This design was run with modified .lib files in place of the original ASAP7 PDK's. Gate delays, capacitances and power were changed (see the excerpt below), so these are not the results of the original ASAP7. The PDK's .lef, .gds and wire RC files are unchanged.

**src/rtl/uart_rx_param.sv**
```systemverilog
// uart_rx_param
//   Parametrised UART receiver feeding the transceiver encoder. Detects a
//   start bit on the synchronised serial line, samples each bit in the
//   middle of its bit period, checks optional parity and 1 or 2 stop bits,
//   and delivers one word per frame with a single-cycle strobe.
//
// Parameters
//   CLKS_PER_BIT : clocks per serial bit, even and >= 4
//   DATA_WIDTH   : data bits per frame, 5..9, LSB first
//   PARITY       : 0 none, 1 odd, 2 even
//   STOP_BITS    : stop bits checked, 1 or 2
//
// Ports
//   clk        in   system clock, rising edge
//   arstn      in   asynchronous active-low reset
//   en         in   receiver enable; low aborts a frame in progress
//   data       in   serial line, idle high, asynchronous to clk
//   rx_data    out  received word (held until the next rx_valid)
//   rx_valid   out  one-cycle strobe: rx_data and error flags updated
//   parity_err out  parity mismatch on last delivered word
//   frame_err  out  a stop bit sampled 0 on last delivered word
//   active     out  high while a frame is being received
//
// Build option
//   UART_RX_MAJORITY_EN : when defined, each bit sample is the majority of
//   the synchronised line at the sample edge and the two edges before it.
//
// state  | meaning
// -------+-----------------------------------------------------------
// IDLE   | waiting for a low level on the synchronised line
// START  | half a bit period to the start-bit sample (glitch check)
// DATA   | sampling DATA_WIDTH data bits, LSB first
// PARITY | sampling and checking the parity bit
// STOP   | sampling STOP_BITS stop bits
// DONE   | one cycle: word and flags presented with rx_valid

module uart_rx_param #(
  parameter int CLKS_PER_BIT = 8,
  parameter int DATA_WIDTH   = 8,
  parameter int PARITY       = 0,
  parameter int STOP_BITS    = 1
) (
  input  logic                  clk,
  input  logic                  arstn,
  input  logic                  en,
  input  logic                  data,
  output logic [DATA_WIDTH-1:0] rx_data,
  output logic                  rx_valid,
  output logic                  parity_err,
  output logic                  frame_err,
  output logic                  active
);

  localparam int CW = $clog2(CLKS_PER_BIT);
  localparam int BW = $clog2(DATA_WIDTH);
  localparam logic [CW-1:0] HALF_TC = CW'(CLKS_PER_BIT / 2 - 1);
  localparam logic [CW-1:0] FULL_TC = CW'(CLKS_PER_BIT - 1);
  localparam logic [BW-1:0] LAST_BIT = BW'(DATA_WIDTH - 1);
  localparam logic          LAST_STOP = (STOP_BITS == 2);
  localparam logic          ODD = (PARITY == 1);

  typedef enum logic [2:0] {
    S_IDLE, S_START, S_DATA, S_PARITY, S_STOP, S_DONE
  } state_t;

  state_t state, state_nxt;

  logic                  sync1, rxs;
  logic                  samp;
  logic [CW-1:0]         cnt;
  logic [BW-1:0]         bit_cnt;
  logic                  stop_cnt;
  logic [DATA_WIDTH-1:0] shreg;
  logic                  par_err_int, frm_err_int;
  logic                  tick;
  logic                  exp_par;

  // Synchroniser resets to the idle (high) line level so no false start
  // bit is seen coming out of reset.
  always_ff @(posedge clk or negedge arstn) begin
    if (!arstn) begin
      sync1 <= 1'b1;
      rxs   <= 1'b1;
    end else begin
      sync1 <= data;
      rxs   <= sync1;
    end
  end

`ifdef UART_RX_MAJORITY_EN
  logic rxs_d1, rxs_d2;

  always_ff @(posedge clk or negedge arstn) begin
    if (!arstn) begin
      rxs_d1 <= 1'b1;
      rxs_d2 <= 1'b1;
    end else begin
      rxs_d1 <= rxs;
      rxs_d2 <= rxs_d1;
    end
  end

  assign samp = (rxs & rxs_d1) | (rxs & rxs_d2) | (rxs_d1 & rxs_d2);
`else
  assign samp = rxs;
`endif

  // The first sample lands half a bit after the start edge, every later
  // one a full bit after the previous sample.
  assign tick    = (state == S_START) ? (cnt == HALF_TC) : (cnt == FULL_TC);
  assign exp_par = (^shreg) ^ ODD;

  always_ff @(posedge clk or negedge arstn) begin
    if (!arstn) state <= S_IDLE;
    else        state <= state_nxt;
  end

  always_comb begin
    state_nxt = state;
    rx_valid  = 1'b0;
    active    = 1'b0;
    case (state)
      S_IDLE: begin
        if (en && !rxs) state_nxt = S_START;
      end
      S_START: begin
        active = 1'b1;
        if (!en)       state_nxt = S_IDLE;
        else if (tick) state_nxt = samp ? S_IDLE : S_DATA;
      end
      S_DATA: begin
        active = 1'b1;
        if (!en) state_nxt = S_IDLE;
        else if (tick && bit_cnt == LAST_BIT)
          state_nxt = (PARITY != 0) ? S_PARITY : S_STOP;
      end
      S_PARITY: begin
        active = 1'b1;
        if (!en)       state_nxt = S_IDLE;
        else if (tick) state_nxt = S_STOP;
      end
      S_STOP: begin
        active = 1'b1;
        if (!en) state_nxt = S_IDLE;
        else if (tick && stop_cnt == LAST_STOP) state_nxt = S_DONE;
      end
      S_DONE: begin
        rx_valid  = 1'b1;
        state_nxt = S_IDLE;
      end
      default: state_nxt = S_IDLE;
    endcase
  end

  always_ff @(posedge clk or negedge arstn) begin
    if (!arstn) begin
      cnt         <= '0;
      bit_cnt     <= '0;
      stop_cnt    <= 1'b0;
      shreg       <= '0;
      par_err_int <= 1'b0;
      frm_err_int <= 1'b0;
      rx_data     <= '0;
      parity_err  <= 1'b0;
      frame_err   <= 1'b0;
    end else begin
      if (state == S_IDLE) begin
        if (state_nxt == S_START) begin
          cnt         <= '0;
          bit_cnt     <= '0;
          stop_cnt    <= 1'b0;
          par_err_int <= 1'b0;
          frm_err_int <= 1'b0;
        end
      end else if (state != S_DONE) begin
        cnt <= tick ? '0 : cnt + CW'(1);
      end

      if (state == S_DATA && tick) begin
        shreg   <= {samp, shreg[DATA_WIDTH-1:1]};
        bit_cnt <= bit_cnt + BW'(1);
      end

      if (state == S_PARITY && tick)
        par_err_int <= (samp != exp_par);

      if (state == S_STOP && tick) begin
        if (!samp) frm_err_int <= 1'b1;
        stop_cnt <= stop_cnt + 1'b1;
      end

      // Outputs are loaded on the edge into DONE (abort has priority), so
      // they are already valid during the rx_valid cycle. The last stop
      // sample is folded in directly since frm_err_int updates on this edge.
      if (state == S_STOP && state_nxt == S_DONE) begin
        rx_data    <= shreg;
        parity_err <= par_err_int;
        frame_err  <= frm_err_int | ~samp;
      end
    end
  end

endmodule

```
**config.mk**
```make
export PLATFORM = asap7
export DESIGN_NAME = uart_rx_param
export DESIGN_NICKNAME = d
export VERILOG_FILES = /design/src/rtl/uart_rx_param.sv
export SDC_FILE = /design/constraint.sdc
export NUM_CORES = 1
export LEC_CHECK = 0
export ABC_AREA = 1
export BUFFER_PORTS_ARGS = -buffer_cell BUFx2_ASAP7_75t_R
export CAP_MARGIN = 10
export CORE_MARGIN = 1
export CORE_UTILIZATION = 27
export CORNER = TC
export DETAILED_ROUTE_END_ITERATION = 16
export PLACE_DENSITY_LB_ADDON = 0.12
export SLEW_MARGIN = 20
export SYNTH_ARGS = -nofsm -noshare
export SYNTH_HDL_FRONTEND = slang
export SYNTH_SLANG_ARGS = --single-unit
export TC_NLDM_LIB_FILES = /design/modified/asap7sc7p5t_AO_RVT_TT_nldm_211120.lib /design/modified/asap7sc7p5t_INVBUF_RVT_TT_nldm_220122.lib /design/modified/asap7sc7p5t_OA_RVT_TT_nldm_211120.lib /design/modified/asap7sc7p5t_SIMPLE_RVT_TT_nldm_211120.lib /design/modified/asap7sc7p5t_SEQ_RVT_TT_nldm_220123.lib
export TNS_END_PERCENT = 20
```
**constraint.sdc**
```tcl
# times in ps, capacitances in fF
create_clock -name clk -period 410 [get_ports clk]
set_input_delay 82 -clock clk [delete_from_list [all_inputs] [get_ports clk]]
set_output_delay 82 -clock clk [all_outputs]
set_load 10 [all_outputs]
```
**asap7_excerpts/config.mk**
```make
# From asap7/config.mk (excerpt)
# The design's config.mk overrides what is set with ?=.
export DONT_USE_CELLS          = *x1p*_ASAP7* *xp*_ASAP7*
export DONT_USE_CELLS          += SDF* ICG*
export PLACE_DENSITY ?= 0.60
export MIN_ROUTING_LAYER       ?= M2
export MIN_CLK_ROUTING_LAYER   ?= M4
export MAX_ROUTING_LAYER       ?= M7
```
**asap7_excerpts/tech.lef**
```lef
# From asap7/lef/asap7_tech_1x_201209.lef (excerpt)
LAYER M1
  TYPE ROUTING ;
  DIRECTION VERTICAL ;
  PITCH 0.036 ;
  WIDTH 0.018 ;
END M1
LAYER M2
  TYPE ROUTING ;
  DIRECTION HORIZONTAL ;
  WIDTH 0.018 ;
  PITCH 0.045 0.036 ;
END M2
LAYER M3
  TYPE ROUTING ;
  DIRECTION VERTICAL ;
  PITCH 0.036 ;
  WIDTH 0.018 ;
END M3
LAYER M4
  TYPE ROUTING ;
  DIRECTION HORIZONTAL ;
  PITCH 0.048 ;
  WIDTH 0.024 ;
END M4
LAYER M5
  TYPE ROUTING ;
  DIRECTION VERTICAL ;
  PITCH 0.048 ;
  WIDTH 0.024 ;
END M5
LAYER M6
  TYPE ROUTING ;
  DIRECTION HORIZONTAL ;
  PITCH 0.064 ;
  WIDTH 0.032 ;
END M6
LAYER M7
  TYPE ROUTING ;
  DIRECTION VERTICAL ;
  PITCH 0.064 ;
  WIDTH 0.032 ;
  TYPE ROUTING ;
  DIRECTION VERTICAL ;
END M7
# From asap7/lef/asap7sc7p5t_28_R_1x_220121a.lef (excerpt)
SITE asap7sc7p5t
  CLASS CORE ;
  SIZE 0.054 BY 0.270 ;
END asap7sc7p5t
```
**asap7_excerpts/setRC.tcl**
```tcl
# From asap7/setRC.tcl (excerpt)
# Resistance in kohm and capacitance in fF, per um of wire. Final timing uses extracted values instead.
set_layer_rc -layer M2 -resistance 4.62311E-02 -capacitance 1.84542E-01
set_layer_rc -layer M3 -resistance 3.63251E-02 -capacitance 1.53955E-01
set_layer_rc -layer M4 -resistance 2.03083E-02 -capacitance 1.89434E-01
set_layer_rc -layer M5 -resistance 1.93005E-02 -capacitance 1.71593E-01
set_layer_rc -layer M6 -resistance 1.18619E-02 -capacitance 1.76146E-01
set_layer_rc -layer M7 -resistance 1.25311E-02 -capacitance 1.47030E-01
set_wire_rc -signal -resistance 3.23151E-02 -capacitance 1.73323E-01
set_wire_rc -clock -resistance 5.13971E-02 -capacitance 1.44549E-01
```
**asap7_excerpts/modified/cells.lib**
```liberty
/* Modified .lib (not the original ASAP7 values) */
/* An excerpt, not the whole library; the values are the modified ones that the flow read. Cells:
   for some kinds of gate, the type with the most instances after synthesis (run 1). Some cells of
   the worst setup path after synthesis (run 1) are included. Some of that path's arcs have their
   delay table, with only the index points near the path's slews and loads. The other tables are
   samples, cut to their first index points. Units and nominal conditions, the same in each file,
   are given once. Everything else is left out. */
/* /design/modified/asap7sc7p5t_AO_RVT_TT_nldm_211120.lib (modified) */
library (asap7sc7p5t_AO_RVT_TT_nldm_211120) {
  delay_model : table_lookup;
  capacitive_load_unit (1,ff);
  leakage_power_unit : "1pW";
  time_unit : "1ps";
  voltage_unit : "1V";
  input_threshold_pct_fall : 50;
  input_threshold_pct_rise : 50;
  nom_voltage : 0.7;
  output_threshold_pct_fall : 50;
  output_threshold_pct_rise : 50;
  slew_lower_threshold_pct_fall : 10;
  slew_lower_threshold_pct_rise : 10;
  slew_upper_threshold_pct_fall : 90;
  slew_upper_threshold_pct_rise : 90;
  lu_table_template (delay_template_7x7_x1) {
    variable_1 : input_net_transition;
    variable_2 : total_output_net_capacitance;
  }
  cell (AO21x1_ASAP7_75t_R) {
    area : 0.08748;
    leakage_power () {
      value : 90.9998;
    }
    pin (Y) {
      direction : output;
      function : "(A1 * A2) + (B)";
      timing () {
        related_pin : "A1";
        timing_sense : positive_unate;
        timing_type : combinational;
        cell_rise (delay_template_7x7_x1) {
          index_1 ("5, 10, 20");
          index_2 ("0.72, 1.44");
          values ( \
            "19.3528, 23.1512", \
            "20.6387, 24.4353", \
            "23.0008, 26.8014" \
          );
        }
      }
    }
    pin (A1) {
      direction : input;
      capacitance : 0.583826;
    }
    pin (A2) {
      direction : input;
      capacitance : 0.598521;
    }
    pin (B) {
      direction : input;
      capacitance : 0.599274;
    }
  }
}
/* /design/modified/asap7sc7p5t_INVBUF_RVT_TT_nldm_220122.lib (modified) */
library (asap7sc7p5t_INVBUF_RVT_TT_nldm_211120) {
  lu_table_template (delay_template_7x7_x1) {
    variable_1 : input_net_transition;
    variable_2 : total_output_net_capacitance;
  }
  power_lut_template (power_template_7x7_x1) {
    variable_1 : input_transition_time;
    variable_2 : total_output_net_capacitance;
  }
  cell (BUFx6f_ASAP7_75t_R) {
    area : 0.1458;
    leakage_power () {
      value : 650.742;
    }
    pin (Y) {
      direction : output;
      function : "A";
      timing () {
        related_pin : "A";
        timing_sense : positive_unate;
        timing_type : combinational;
        cell_fall (delay_template_7x7_x1) {
          index_1 ("10, 20, 40");
          index_2 ("5.76, 11.52, 23.04");
          values ( \
            "18.5407, 22.0443, 28.2953", \
            "21.8354, 25.3394, 31.5755", \
            "27.5301, 31.1559, 37.4432" \
          );
        }
      }
    }
    pin (A) {
      direction : input;
      capacitance : 1.43142;
    }
  }
  cell (INVx1_ASAP7_75t_R) {
    area : 0.04374;
    leakage_power () {
      value : 50.6472;
    }
    pin (Y) {
      direction : output;
      function : "!A";
      internal_power () {
        related_pin : "A";
        rise_power (power_template_7x7_x1) {
          index_1 ("5, 10, 20");
          index_2 ("0.72, 1.44, 2.88");
          values ( \
            "0.102124, 0.104796, 0.106601", \
            "0.0976391, 0.10016, 0.100932", \
            "0.0960666, 0.0976601, 0.100828" \
          );
        }
      }
    }
    pin (A) {
      direction : input;
      capacitance : 0.77491;
    }
  }
  cell (INVx2_ASAP7_75t_R) {
    area : 0.05832;
    pin (Y) {
      direction : output;
      function : "!A";
      timing () {
        related_pin : "A";
        timing_sense : negative_unate;
        timing_type : combinational;
        cell_fall (delay_template_7x7_x1) {
          index_1 ("10, 20");
          index_2 ("1.44, 2.88");
          values ( \
            "5.4823, 7.37953", \
            "7.19632, 9.73305" \
          );
        }
      }
    }
    pin (A) {
      direction : input;
      capacitance : 1.49101;
    }
  }
}
/* /design/modified/asap7sc7p5t_OA_RVT_TT_nldm_211120.lib (modified) */
library (asap7sc7p5t_OA_RVT_TT_nldm_211120) {
  lu_table_template (delay_template_7x7_x1) {
    variable_1 : input_net_transition;
    variable_2 : total_output_net_capacitance;
  }
  cell (OA21x2_ASAP7_75t_R) {
    area : 0.10206;
    pin (Y) {
      direction : output;
      function : "(A1 * B) + (A2 * B)";
      timing () {
        related_pin : "A2";
        timing_sense : positive_unate;
        timing_type : combinational;
        cell_rise (delay_template_7x7_x1) {
          index_1 ("10, 20");
          index_2 ("1.44, 2.88");
          values ( \
            "17.3475, 20.2498", \
            "19.8144, 22.7432" \
          );
        }
      }
    }
    pin (A1) {
      direction : input;
      capacitance : 0.549137;
    }
    pin (A2) {
      direction : input;
      capacitance : 0.579042;
    }
    pin (B) {
      direction : input;
      capacitance : 0.566927;
    }
  }
  cell (OAI21x1_ASAP7_75t_R) {
    area : 0.11664;
    leakage_power () {
      value : 210.127;
    }
    pin (Y) {
      direction : output;
      function : "(!A1 * !A2) + (!B)";
    }
    pin (A1) {
      direction : input;
      capacitance : 1.10128;
    }
    pin (A2) {
      direction : input;
      capacitance : 0.942972;
    }
    pin (B) {
      direction : input;
      capacitance : 1.23818;
    }
  }
}
/* /design/modified/asap7sc7p5t_SIMPLE_RVT_TT_nldm_211120.lib (modified) */
library (asap7sc7p5t_SIMPLE_RVT_TT_nldm_211120) {
  lu_table_template (delay_template_7x7_x1) {
    variable_1 : input_net_transition;
    variable_2 : total_output_net_capacitance;
  }
  power_lut_template (power_template_7x7_x1) {
    variable_1 : input_transition_time;
    variable_2 : total_output_net_capacitance;
  }
  cell (AND2x2_ASAP7_75t_R) {
    area : 0.08748;
    leakage_power () {
      value : 151.284;
    }
    pin (Y) {
      direction : output;
      function : "(A * B)";
      timing () {
        related_pin : "B";
        timing_sense : positive_unate;
        timing_type : combinational;
        cell_rise (delay_template_7x7_x1) {
          index_1 ("5, 10, 20");
          index_2 ("1.44, 2.88, 5.76");
          values ( \
            "14.1528, 16.7898, 21.3836", \
            "15.3607, 17.9926, 22.5701", \
            "17.5858, 20.1983, 24.7893" \
          );
        }
      }
    }
    pin (A) {
      direction : input;
      capacitance : 0.44466;
    }
    pin (B) {
      direction : input;
      capacitance : 0.484216;
    }
  }
  cell (NAND2x1_ASAP7_75t_R) {
    area : 0.08748;
    leakage_power () {
      value : 117.694;
    }
    pin (Y) {
      direction : output;
      function : "(!A) + (!B)";
      timing () {
        related_pin : "B";
        timing_sense : negative_unate;
        timing_type : combinational;
        cell_rise (delay_template_7x7_x1) {
          index_1 ("20, 40");
          index_2 ("0.72, 1.44, 2.88");
          values ( \
            "9.44896, 11.9137, 16.0826", \
            "12.6209, 15.9837, 21.2192" \
          );
        }
      }
    }
    pin (A) {
      direction : input;
      capacitance : 1.19812;
    }
    pin (B) {
      direction : input;
      capacitance : 1.1983;
    }
  }
  cell (OR3x1_ASAP7_75t_R) {
    area : 0.08748;
    leakage_power () {
      value : 83.9685;
    }
    pin (Y) {
      direction : output;
      function : "(A) + (B) + (C)";
      internal_power () {
        related_pin : "C";
        rise_power (power_template_7x7_x1) {
          index_1 ("5, 10, 20");
          index_2 ("0.72, 1.44");
          values ( \
            "0.0975644, 0.101646", \
            "0.0939672, 0.0979733", \
            "0.090223, 0.0933555" \
          );
        }
      }
    }
    pin (A) {
      direction : input;
      capacitance : 0.721641;
    }
    pin (B) {
      direction : input;
      capacitance : 0.674736;
    }
    pin (C) {
      direction : input;
      capacitance : 0.675085;
    }
  }
  cell (OR4x1_ASAP7_75t_R) {
    area : 0.10206;
    pin (Y) {
      direction : output;
      function : "(A) + (B) + (C) + (D)";
      timing () {
        related_pin : "B";
        timing_sense : positive_unate;
        timing_type : combinational;
        cell_fall (delay_template_7x7_x1) {
          index_1 ("5, 10");
          index_2 ("0.72, 1.44, 2.88");
          values ( \
            "21.6329, 24.196, 28.3617", \
            "22.2738, 24.8434, 28.9983" \
          );
        }
      }
    }
    pin (A) {
      direction : input;
      capacitance : 0.727333;
    }
    pin (B) {
      direction : input;
      capacitance : 0.673263;
    }
    pin (C) {
      direction : input;
      capacitance : 0.668288;
    }
    pin (D) {
      direction : input;
      capacitance : 0.692023;
    }
  }
  cell (TIEHIx1_ASAP7_75t_R) {
    area : 0.04374;
    leakage_power () {
      value : 0.824223;
    }
    pin (H) {
      direction : output;
      function : "1";
    }
  }
  cell (XOR2x2_ASAP7_75t_R) {
    area : 0.16038;
    leakage_power () {
      value : 332.62;
    }
    pin (Y) {
      direction : output;
      function : "(A * !B) + (!A * B)";
      timing () {
        related_pin : "A";
        timing_sense : positive_unate;
        timing_type : combinational;
        when : "!B";
        cell_rise (delay_template_7x7_x1) {
          index_1 ("5, 10");
          index_2 ("1.44, 2.88");
          values ( \
            "18.5898, 21.7426", \
            "19.5633, 22.7139" \
          );
        }
      }
    }
    pin (A) {
      direction : input;
      capacitance : 0.939254;
    }
    pin (B) {
      direction : input;
      capacitance : 0.991472;
    }
  }
}
/* /design/modified/asap7sc7p5t_SEQ_RVT_TT_nldm_220123.lib (modified) */
library (asap7sc7p5t_SEQ_RVT_TT_nldm_220123) {
  lu_table_template (delay_template_7x7) {
    variable_1 : input_net_transition;
    variable_2 : total_output_net_capacitance;
  }
  power_lut_template (passive_power_template_7x1) {
    variable_1 : input_transition_time;
  }
  cell (DFFASRHQNx1_ASAP7_75t_R) {
    area : 0.37908;
    leakage_power () {
      value : 213.531;
    }
    pin (QN) {
      direction : output;
      function : "IQN";
      timing () {
        related_pin : "CLK";
        timing_sense : non_unate;
        timing_type : rising_edge;
        cell_fall (delay_template_7x7) {
          index_1 ("5, 10, 20");
          index_2 ("2.88, 5.76");
          values ( \
            "46.3791, 55.6453", \
            "47.5723, 56.8384", \
            "49.8913, 59.159" \
          );
        }
      }
    }
    pin (CLK) {
      direction : input;
      capacitance : 0.523076;
      internal_power () {
        when : "(!D * !RESETN * !SETN * !QN)";
        rise_power (passive_power_template_7x1) {
          index_1 ("5, 10, 20");
          values ( \
            "0.216281, 0.213927, 0.209975" \
          );
        }
      }
    }
    pin (D) {
      direction : input;
      capacitance : 0.634697;
    }
    pin (RESETN) {
      direction : input;
      capacitance : 0.835963;
    }
    pin (SETN) {
      direction : input;
      capacitance : 1.21978;
    }
    ff (IQN,IQNN) {
      clear : "!SETN";
      clocked_on : "CLK";
      next_state : "!D";
      preset : "!RESETN";
    }
  }
}
```
# results with the modified .lib
=== Word-level counts from Yosys, hierarchy flattened ===
Cells that the tools add are included.
Widths: inputs -> output; s select.

* Muxes and demuxes: 28
* Bitwise gates (word level): 3
* Multipliers: 0
* Shift-type cells: 0
* Magnitude comparators: 0
* Add/subtract/negate cells: 3
* Divide/modulo/power cells: 0
* Reduce and logical (&&, ||, !) cells: 22
* Equal/unequal tests: 13

{| class="wikitable"
|+ Operators with widths
! cell !! count
|-
| $mux 3 || 15
|-
| $eq 3x3->1 const B || 5
|-
| $pmux 3 s5 || 1
|-
| $reduce_bool 2->1 || 7
|-
| $mux 1 || 11
|-
| $eq 3x2->1 const B || 3
|-
| $reduce_and 2->1 || 4
|-
| $reduce_xor 8->1 || 1
|-
| $logic_and 1x1->1 || 7
|-
| $add 3x1->3 const B || 2
|-
| $eq 3x1->1 const B || 2
|-
| $reduce_or 4->1 || 1
|-
| $logic_not 3->1 || 1
|-
| $ne 3x3->1 const B || 1
|-
| $mux 2 || 1
|-
| $ne 2x1->1 const B || 1
|-
| $not 1->1 || 2
|-
| $add 1x1->1 const B || 1
|-
| $logic_not 1->1 || 1
|-
| $ne 1x1->1 || 1
|-
| $or 1x1->1 || 1
|}

* Logic and storage cells: 81
* Latch bits: 0
* Output and inout port bits: 12
* Memories kept: 0
* Input port bits: 4
* Memory bits (writable): 0
* Register bits after elaboration: 32
* Memory bits (read-only): 0

=== Logic depth before layout (Yosys ltp) ===
Gate-level depths: netlist (run 1).

* Word-level depth: 11
* Mapped depth: 13
* Gate-level depth less buffers: 13

=== Worst setup path before layout (run 1) ===
No wires, ideal clock.

* Path type: reg-to-reg
* Start point: register state[0]
* End point: register frame_err
* Stages on the path, launching flop included: 11
* Setup time: 12.9 ps
* Clock period less this slack: 219.9 ps
* Data required time: 397.1 ps
* Arrival: 207.0 ps
* Setup slack: 190.1 ps
* Buffers on the path: 2
* Cells stage by stage: DFFASRHQNx1 -> INVx4 -> NAND3x1 -> NAND2x1 -> INVx2 -> OR4x1 -> BUFx6f -> INVx1 -> AND2x2 -> BUFx6f -> OA21x2

* Cells in the longest elaborated chain, start to end: 8
* Elaborated cells between the ends (all ways): 20

{| class="wikitable"
|+ RTL lines
! item !! RTL line !! source
|-
| from (decl) || 66 || <nowiki>state_t state, state_nxt;</nowiki>
|-
| from (signal assigned) || 115 || <nowiki>else state <= state_nxt;</nowiki>
|-
| $eq 3x1->1 || 110, 122 ||
|-
| $mux 1 || 110 || <nowiki>assign tick = (state == S_START) ? (cnt == HALF_TC) : (cnt == FULL_TC);</nowiki>
|-
| $logic_and 1x1->1, on equally long branches || 145, 134 ||
|-
| $mux 3, on equally long branches || 145, 134 ||
|-
| $mux 3, on equally long branches || 144, 133 ||
|-
| $pmux 3 s5 || 122 || <nowiki>case (state)</nowiki>
|-
| $eq 3x3->1 || 195 || <nowiki>if (state == S_STOP && state_nxt == S_DONE) begin</nowiki>
|-
| $logic_and 1x1->1 (*) || 195 ||
|-
| to (signal assigned) || 198 || <nowiki>frame_err <= frm_err_int | ~samp;</nowiki>
|-
| to (decl) || 50 || <nowiki>output logic frame_err,</nowiki>
|}

Every way passes the cells marked *; elsewhere a longest branch is shown, timed or not.
A chain may end at the register's enable or synchronous reset.

=== Worst setup path after layout (run 1) ===
* Start point: register state[1]
* End point: output rx_valid

* Cells in the longest elaborated chain, start to end: 2

{| class="wikitable"
|+ RTL lines
! item !! RTL line !! source
|-
| $eq 3x3->1 || 122 ||
|-
| $mux 1 || 122 ||
|-
| to (decl) || 48 || <nowiki>output logic rx_valid,</nowiki>
|}

Every way passes these cells.

=== Cells and area after synthesis (run 1), for the excerpt's cell types ===
{| class="wikitable"
|+ Instances and area
! library cell !! count !! area of all instances (µm²)
|-
| INVx1 || 40 || 1.750
|-
| DFFASRHQNx1 || 32 || 12.131
|-
| OR3x1 || 17 || 1.487
|-
| NAND2x1 || 16 || 1.400
|-
| AND2x2 || 14 || 1.225
|-
| OAI21x1 || 11 || 1.283
|-
| AO21x1 || 11 || 0.962
|-
| OA21x2 || 10 || 1.021
|-
| XOR2x2 || 7 || 1.123
|-
| INVx2 || 6 || 0.350
|-
| BUFx6f || 3 || 0.437
|-
| OR4x1 || 2 || 0.204
|-
| TIEHIx1 || 1 || 0.044
|-
| types not in the excerpt (14) || 24 || 2.785
|-
| all cells || 194 || 26.200
|}

=== Worst setup path after synthesis (run 1), arc by arc ===
No wires, ideal clock.

* Path type: reg-to-reg
* Clock arrival at the launching flip-flop: 0.0 ps

{| class="wikitable"
|+ Arcs
! library cell !! timing arc !! transitions !! input slew (ps) !! fanout !! load (fF) !! arc delay (ps)
|-
| DFFASRHQNx1 || CLK to QN || rise to fall || 0.0 || 4 || 4.63 || 50.8
|-
| INVx4 || A to Y || fall to rise || 34.0 || 5 || 5.22 || 13.3
|-
| NAND3x1 || A to Y || rise to fall || 15.2 || 4 || 3.41 || 12.6
|-
| NAND2x1 || B to Y || fall to rise || 21.6 || 1 || 1.49 || 12.4
|-
| INVx2 || A to Y || rise to fall || 17.7 || 4 || 2.70 || 8.9
|-
| OR4x1 || B to Y || fall to fall || 9.7 || 2 || 2.37 || 27.5
|-
| BUFx6f || A to Y || fall to fall || 16.0 || 10 || 7.25 || 21.4
|-
| INVx1 || A to Y || fall to rise || 12.1 || 2 || 1.08 || 8.1
|-
| AND2x2 || B to Y || rise to rise || 9.9 || 2 || 2.63 || 17.5
|-
| BUFx6f || A to Y || rise to rise || 12.3 || 10 || 5.78 || 18.2
|-
| OA21x2 || A2 to Y || rise to rise || 11.9 || 1 || 0.63 || 16.2
|}

* Arrival: 207.0 ps
* Data required time: 397.1 ps
* Setup slack: 190.1 ps

# results with the modified .lib
==> impl_metrics.toml, run 1 <==
[status]
status = "finished clean"

[clocking]
post-cts-setup-buffers = 0
cts_resized = 0
clock_path_buffers = 2
clk_latency_ps = 51
cts_buffers = 5
htree_levels = 2
root_buffer = "BUFx2"
numClockSinks = 32
path_clk_slew_ps = 33
cts_tree = "built"
holdBufCountCts = 0

[worst_setup_path]
end_kind = "output port"
reg2reg_depth = 10
rr_startpoint = "state[0]$_DFF_PN0_"
crit_type = "reg2out"
cp_slowest_stage_delay_ps = 59
arrival_ps = 215
cp_slowest_cell = "DFFASRHQNx1"
reg2reg_setup_slack_ps = 152
crit_path_max_fanout = 5
crit_chain = "INVx2, OR3x1, INVx1, BUFx2"
cp.required_ps = 328
worst_r2r_endpoint = "cnt[2]$_DFFE_PN0P_"
crit_path_start_kind = "flip-flop"

[route]
routedLengthm2_um = 209
vias_per_cell = 5.337
drc = 0
ant_nets = 0
drtIter0Drc = 44
wl_m4_um = 27
dr.pass1.iters = 3
via_count = 1681
wl_m3_um = 216
wl_um = 464
routedWlPerCell_um = 1.473

[global_routing]
grt_pass1_vias = 1591
track_usage_pct = 4.343
grt_start_max_net_pins = 33
grt_pass1_wl_um = 755
grt-ovfl-total = 0

[yosys]
yosysTopAreaCellShare_pct = 46.30
seq_area_frac_synth_pct = 46.30
async_flop_share_pct = 100.0
yosysTopAreaCell = "DFFASRHQNx1"
netlist_area_um2 = 26.20
syn_inst = 194
synth.ff_latch_count = 32
yosysUniqueCellTypes = 27
avgSynthCellArea_um2 = 0.1351
synth_area_leaders = "DFFASRHQNx1 (46%), INVx1 (6.7%), OR3x1 (5.7%)"
ys.flop_type = "DFFASRHQNx1"
ys_warn_count = 1

[job]
maxCapViolations = 0

[power]
p_leak_nw = 24.48
p_int_uw = 63.66
share_comb_of_total_power_pct = 16.7
sw_frac_of_total_pct = 46.21
ir_drop_uv = 1174
pwr-share-clk_pct = 43.9
power_frac_seq_pct = 39.4
switchingPower_uw = 54.70
p_per_area_mw_per_mm2 = 3852

[die]
boundaryPins = 16
core_area_um2 = 95.00
initial_core_util_pct = 27.58
rows = 36
die_area_um2 = 140.4
dieWidth_um = 11.85
die_h_um = 11.85

[timing]
hold_viol_final = 0
post-route-period-util_pct = 72.44
finalSetupTns_ps = 0
setup_viol = 0
finClkSkew_ps = 5.127
fmax_mhz = 3367
slew_viol_final = 0
worstMarginPinSlew_ps = 156.5
rsz0062_at_grt = "no"
period_minus_slack_ps = 297.0
fin_hold_ws_ps = 30.92
max_slew_margin_pct = 51.10

[cells_and_area]
diodes = 0
nets = 246
drive_gt1_share_pct = 27.16
final_common_cell = "INVx1"
final_cell_mix = "INVx1 (40), DFFASRHQNx1 (32), TIEHIx1 (32)"
syn_to_final_growth_pct = 17.31

[placed_design]
io_buffers = 15
place_congestion = 0.5042
dpl.hpwl_um = 338.4

[hold_path]
hp-start = "sync1$_DFF_PN1_"
min_path_type = "reg2reg"
hold_depth = 1
whs_endpoint = "rxs$_DFF_PN1_"
==> kinds of logic (layout without fill, tap and decap cells) <==
logic type	Yosys count	count (layout)	synth area share [%]
AND/OR/NAND/NOR	64	64	23.15
buffers and inverters	52	70	10.57
AO/OA/AOI/OAI	37	37	14.91
flip-flops	32	32	46.30
XOR/XNOR	8	8	4.897
other	1	32	0.1669
==> metrics by stage <==
| stage | util, % | setup WS (ps) | total power, mW | cells | cell area [µm²] |
|---|---|---|---|---|---|
| finish | 32.35 | 113.0 | 0.1184 | 315 | 30.73 |
| global route | 32.35 | 102.7 | 0.1249 | 315 | 30.73 |
| CTS | 32.35 | 109.8 | 0.1205 | 315 | 30.73 |
| detailed placement | 31.75 | 154.6 | 0.06804 | 307 | 30.17 |
| global placement | 31.75 | 153.8 | 0.06807 | 307 | 30.17 |
| floorplan | - | 190.1 | 0.06391 | 225 | 27.56 |
==> worst max-delay path by stage <==
| stage | from | endpoint | slack (ps) | cells past startpoint |
|---|---|---|---|---|
| finish | state[1]$_DFF_PN0_ | rx_valid | 113 | 4 |
| global route | state[1]$_DFF_PN0_ | rx_valid | 103 | 4 |
| CTS | state[1]$_DFF_PN0_ | rx_valid | 110 | 4 |
| detailed placement | en | cnt[0]$_DFFE_PN0P_ | 155 | 7 |
| global placement | en | cnt[0]$_DFFE_PN0P_ | 154 | 7 |
| floorplan | state[0]$_DFF_PN0_ | frame_err$_DFFE_PN0P_ | 190 | 10 |
==> critical path, delay by kind of cell (launching register included) <==
| kind | cells | cell delay, ps |
|---|---|---|
| flops | 1 | 59 |
| simple gates | 1 | 28 |
| buf+inv | 3 | 76 |
==> cell type report <==
type / count / area, µm²
repair buffers: 15 / 1.094
clock inverters: 2 / 0.1312
flip-flops and latches: 32 / 12.13
tie cells: 32 / 1.400
multi-input cells: 109 / 11.26
inverters: 47 / 2.187
well taps: 72 / 2.100
clock buffers: 6 / 0.4374
fillers: 503 / 64.27
==> flip-flops by register name (all words and copies together), names as in the netlist <==
name / count
bit_cnt: 3
sync1: 1
parity_err: 1
shreg: 8
stop_cnt: 1
frame_err: 1
par_err_int: 1
cnt: 3
rx_data: 8
state: 3
rxs: 1
frm_err_int: 1
==> layer usage <==
layer,track usage (%),part of all wire (%),vias to the layer above
M7,0,0,-
M6,0,0,0
M5,1.145,2.4,0
M4,1.832,5.8,12
M3,8.204,47,48
M2,10.15,45,949
M1,-,-,672
==> power by group through the flow <==
stage	sequential, mW	clock [mW]	combinational [mW]
global placement	0.0482	0	0.0199
global route	0.0467	0.0572	0.0210
floorplan	0.0479	0	0.0160
CTS	0.0466	0.0539	0.0199
detailed placement	0.0482	0	0.0199
finish	0.0466	0.0520	0.0197
==> cell usage after synthesis (2+ instances only) <==
library cell  instances
NAND3x1               5
BUFx6f                3
OA21x2               10
INVx1                40
OR4x1                 2
OR3x1                17
XOR2x2                7
NAND2x1              16
OAI21x1              11
AO32x1                2
AND2x2               14
BUFx2                 2
DFFASRHQNx1          32
AO21x1               11
AND3x1                5
INVx2                 6
Power figures use the tool's default switching activity.
==> run 2, diff against run 1 <==
==> constraint.sdc (replaced) <==
# times in ps, capacitances in fF
create_clock -name clk -period 260 [get_ports clk]
set_input_delay 52 -clock clk [delete_from_list [all_inputs] [get_ports clk]]
set_output_delay 52 -clock clk [all_outputs]
set_load 10 [all_outputs]
# results with the modified .lib
==> impl_metrics.toml, run 2 (synthesized netlist as in run 1, its figures left out) <==
[status]
status = "finished clean"

[timing]
post-route-period-util_pct = 97.35
worstMarginPinSlew_ps = 135.2
fin_hold_ws_ps = 17.86
max_slew_margin_pct = 57.75
setup_viol = 0
fmax_mhz = 3951
hold_viol_final = 0
finClkSkew_ps = 5.567
period_minus_slack_ps = 253.1
slew_viol_final = 0

[global_routing]
track_usage_pct = 4.431
grt-ovfl-total = 0
grt_start_max_net_pins = 29
grt_pass1_wl_um = 773
grt_pass1_vias = 1608

[placed_design]
io_buffers = 15
place_congestion = 0.4997
dpl.hpwl_um = 342.2
dp_cells = 311

[power]
p_leak_nw = 27.31
p_per_area_mw_per_mm2 = 6654
ir_drop_uv = 2340
finalPower_uw = 210.7

[worst_setup_path]
crit_type = "reg2out"
reg2reg_setup_slack_ps = 15
reg2reg_depth = 9
cp.required_ps = 208
crit_path_max_fanout = 5
end_kind = "output port"
worst_r2r_endpoint = "cnt[1]$_DFFE_PN0P_"
crit_path_start_kind = "flip-flop"
arrival_ps = 201
rr_startpoint = "state[2]$_DFF_PN0_"

[job]
maxCapViolations = 0

[hold_path]
hold_depth = 2
hp-start = "data"
whs_endpoint = "sync1$_DFF_PN1_"
min_path_type = "in2reg"

[cells_and_area]
nets = 253
final_common_cell = "INVx1"
diodes = 0
final_cell_mix = "INVx1 (40), DFFASRHQNx1 (32), TIEHIx1 (32)"
syn_to_final_growth_pct = 20.87
final_cells = 322
largest_registers = "rx_data x8, shreg x8"
drive_gt1_share_pct = 29.20

[die]
die_area_um2 = 140.4
dieWidth_um = 11.85
initial_core_util_pct = 27.58
core_area_um2 = 95.00
rows = 36
die_h_um = 11.85
boundaryPins = 16

[route]
dr.pass1.iters = 2
drc = 0
wl_um = 460
routedWlPerCell_um = 1.429
drtIter0Drc = 47
via_count = 1675
ant_nets = 0
vias_per_cell = 5.202

[clocking]
numClockSinks = 32
clk_latency_ps = 51
root_buffer = "BUFx2"
htree_levels = 2
cts_tree = "built"
path_clk_slew_ps = 36
clock_path_buffers = 2
cts_buffers = 5
## run 2: cell types whose count changed in the layout (fill, tap and decap cells not counted)
cell     change
BUFx16f      +1
BUFx3        +6
BUFx4f       +2
BUFx2        -2
## run 2: power by group
part           switching, mW  internal, mW
Combinational         0.0233       0.00894
Sequential           0.00425        0.0691
Clock                 0.0619        0.0431
Total                 0.0895         0.121
## run 2: repair_timing
item / CTS / global route
hold buffers: 1 / 0
endpoints found under the hold margin: 1 / 0
setup buffers: 1 / 1
endpoints found under the setup margin: 2 / 2
resized for setup: 2 / 2
## run 2: per-layer routing
layer	vias to the layer above	track usage, %	routed length [µm]
M7	-	0	0
M6	0	0	0
M5	0	1.325	13
M4	12	1.803	26
M3	41	8.404	214
M2	936	10.25	205
M1	686	-	-
## run 2: worst max-delay path, stage by stage (launching register included)
cell	delay, ps
DFFASRHQNx1	58
INVx4	13
OR3x2	28
INVx1	13
OR3x1	12
BUFx4f	24
## run 2: cell type report
cell class | count | area, µm²
fill | 493 | 63.34
sequential | 32 | 12.13
multi-input combinational | 109 | 11.26
inverter | 47 | 2.187
tap | 72 | 2.100
timing repair buffer | 22 | 1.779
tie | 32 | 1.400
clock buffer | 6 | 0.6853
clock inverter | 2 | 0.1312
## run 2: how the worst max path moves through the flow
stage | start | slack, ps | to
after floorplan | state[0]$_DFF_PN0_ | 40 | frame_err$_DFFE_PN0P_
after global placement | state[0]$_DFF_PN0_ | 30 | cnt[0]$_DFFE_PN0P_
after detailed placement | state[0]$_DFF_PN0_ | 31 | cnt[0]$_DFFE_PN0P_
after CTS | state[2]$_DFF_PN0_ | 3 | rx_valid
after global routing | state[0]$_DFF_PN0_ | -0.4 | active
final | state[0]$_DFF_PN0_ | 7 | active
## run 2: metrics by stage
stage | setup TNS (ps) | instance area [µm²] | utilization, % | setup slack (ps)
2_1_floorplan | 0 | 27.56 | - | 40.08
5_1_grt | -0.3819 | 31.67 | 33.33 | -0.3819
4_1_cts | 0 | 31.52 | 33.18 | 2.913
3_3_place_gp | 0 | 30.52 | 32.12 | 29.64
3_5_place_dp | 0 | 30.52 | 32.12 | 30.80
6_report | 0 | 31.67 | 33.33 | 6.885
==> run 3, diff against run 2 <==
==> constraint.sdc (replaced) <==
# times in ps, capacitances in fF
create_clock -name clk -period 320 [get_ports clk]
set_input_delay 64 -clock clk [delete_from_list [all_inputs] [get_ports clk]]
set_output_delay 64 -clock clk [all_outputs]
set_load 10 [all_outputs]
# results with the modified .lib
==> impl_metrics.toml, run 3 (synthesized netlist as in run 1, its figures left out) <==
[route]
wl_m4_um = 24
ant_nets = 0
wl_um = 470
wl_m3_um = 211
vias_per_cell = 5.234
routedLengthm2_um = 222
drtIter0Drc = 44
routedWlPerCell_um = 1.487
via_count = 1654
drc = 0
dr.pass1.iters = 2

[placed_design]
io_buffers = 15
dpl.hpwl_um = 351.5
dpl-instance-area_um2 = 30.25
place_congestion = 0.5008

[global_routing]
grt_busiest_layer = "M2"
global_route.usage.m4_pct = 1.657
grt-ovfl-total = 0
grt_pass1_vias = 1576
m3_usage_pct = 7.870
grt_pass1_wl_um = 758
grt_util_m2_pct = 10.71
grt_start_max_net_pins = 19
track_usage_pct = 4.368

[power]
ir_drop_uv = 1648
p_per_area_mw_per_mm2 = 5494
p_leak_nw = 25.35

[hold_path]
min_path_type = "in2reg"

[die]
initial_core_util_pct = 27.58
die_h_um = 11.85
dieWidth_um = 11.85
rows = 36
boundaryPins = 16
die_area_um2 = 140.4
core_area_um2 = 95.00

[clocking]
holdBufCountCts = 0
cts_resized = 0
root_buffer = "BUFx2"
cts_tree = "built"
htree_levels = 2
cts_buffers = 5
clock_path_buffers = 2
path_clk_slew_ps = 36
numClockSinks = 32
clk_latency_ps = 52
post-cts-setup-buffers = 0

[timing]
finalSetupTns_ps = 0
fmax_mhz = 3562
finClkSkew_ps = 5.528
post-route-period-util_pct = 87.74
slew_viol_final = 0
worstMarginPinSlew_ps = 92.44
period_minus_slack_ps = 280.8
setup_viol = 0
hold_viol_final = 0
rsz0062_at_grt = "no"
max_slew_margin_pct = 71.11

[worst_setup_path]
crit_path_start_kind = "flip-flop"
arrival_ps = 217
crit_path_max_fanout = 5
end_kind = "output port"
crit_type = "reg2out"
cp.required_ps = 256
cp_slowest_stage_delay_ps = 59
cp_slowest_cell = "DFFASRHQNx1"
crit_chain = "INVx2, OR3x1, INVx1, BUFx2"

[cells_and_area]
drive_gt1_share_pct = 27.46
stdcell_area_um2 = 31.07
nets = 247
largest_registers = "rx_data x8, shreg x8"
final_cell_mix = "INVx1 (40), DFFASRHQNx1 (32), TIEHIx1 (32)"
diodes = 0
final_common_cell = "INVx1"
syn_to_final_growth_pct = 18.59

[status]
status = "finished clean"

[job]
maxCapViolations = 0
==> run 3: cell types whose count changed in the layout (fill, tap and decap cells not counted) <==
| cell | delta |
|---|---|
| BUFx4f | -2 |
| BUFx3 | -5 |
| BUFx2 | +1 |
==> run 3: worst max-delay path: cells and delay by family (launching register included) <==
kind                   cells  cell delay [ps]
buffers and inverters      3               76
AND/OR/NAND/NOR            1               28
flip-flops                 1               59
==> run 3: path summary, 6_finish.rpt <==
path	from	to	slack (ps)	cells after the start
max	state[1]$_DFF_PN0_	rx_valid	39	4
min	data	sync1$_DFF_PN1_	12	1
max reg2reg	state[0]$_DFF_PN0_	cnt[1]$_DFFE_PN0P_	65	10
min reg2reg	sync1$_DFF_PN1_	rxs$_DFF_PN1_	28	1
max in group asynchronous	arstn	par_err_int$_DFFE_PN0P_	220	2
min in group asynchronous	arstn	rx_data[4]$_DFFE_PN0P_	26	1
==> run 3: cell type report <==
cell class | count | area [µm²]
Clock buffer | 6 | 0.6853
Clock inverter | 2 | 0.1312
Fill cell | 501 | 63.93
Inverter | 47 | 2.187
Multi-Input combinational cell | 109 | 11.26
Sequential cell | 32 | 12.13
Tap cell | 72 | 2.100
Tie cell | 32 | 1.400
Timing Repair Buffer | 16 | 1.181
==> run 3: where the power goes <==
part / switching, mW / leakage, nW / total, mW / internal, mW
clock: 0.0505 / 1.48 / 0.0855 / 0.0350
combinational: 0.0188 / 20.5 / 0.0256 / 0.00673
sequential: 0.00346 / 3.41 / 0.0596 / 0.0561
==> run 3: routing by layer <==
layer,vias to the layer above,part of all wire [%]
M6,0,0
M5,0,2.6
M2,928,47
M7,-,0
M1,674,-
M3,40,45
M4,12,5.1
==> run 3: per-stage QoR <==
stage / instances / hold slack, ps / setup slack, ps / power, mW / util (%)
after floorplan: 225 / 32.48 / 100.1 / 0.08188 / -
after global placement: 308 / 32.83 / 73.65 / 0.08757 / 31.84
after detailed placement: 308 / 32.80 / 69.32 / 0.08759 / 31.84
after CTS: 316 / 9.124 / 36.02 / 0.1738 / 32.70
after global routing: 316 / 6.842 / 29.46 / 0.1790 / 32.70
final: 316 / 11.65 / 39.23 / 0.1707 / 32.70
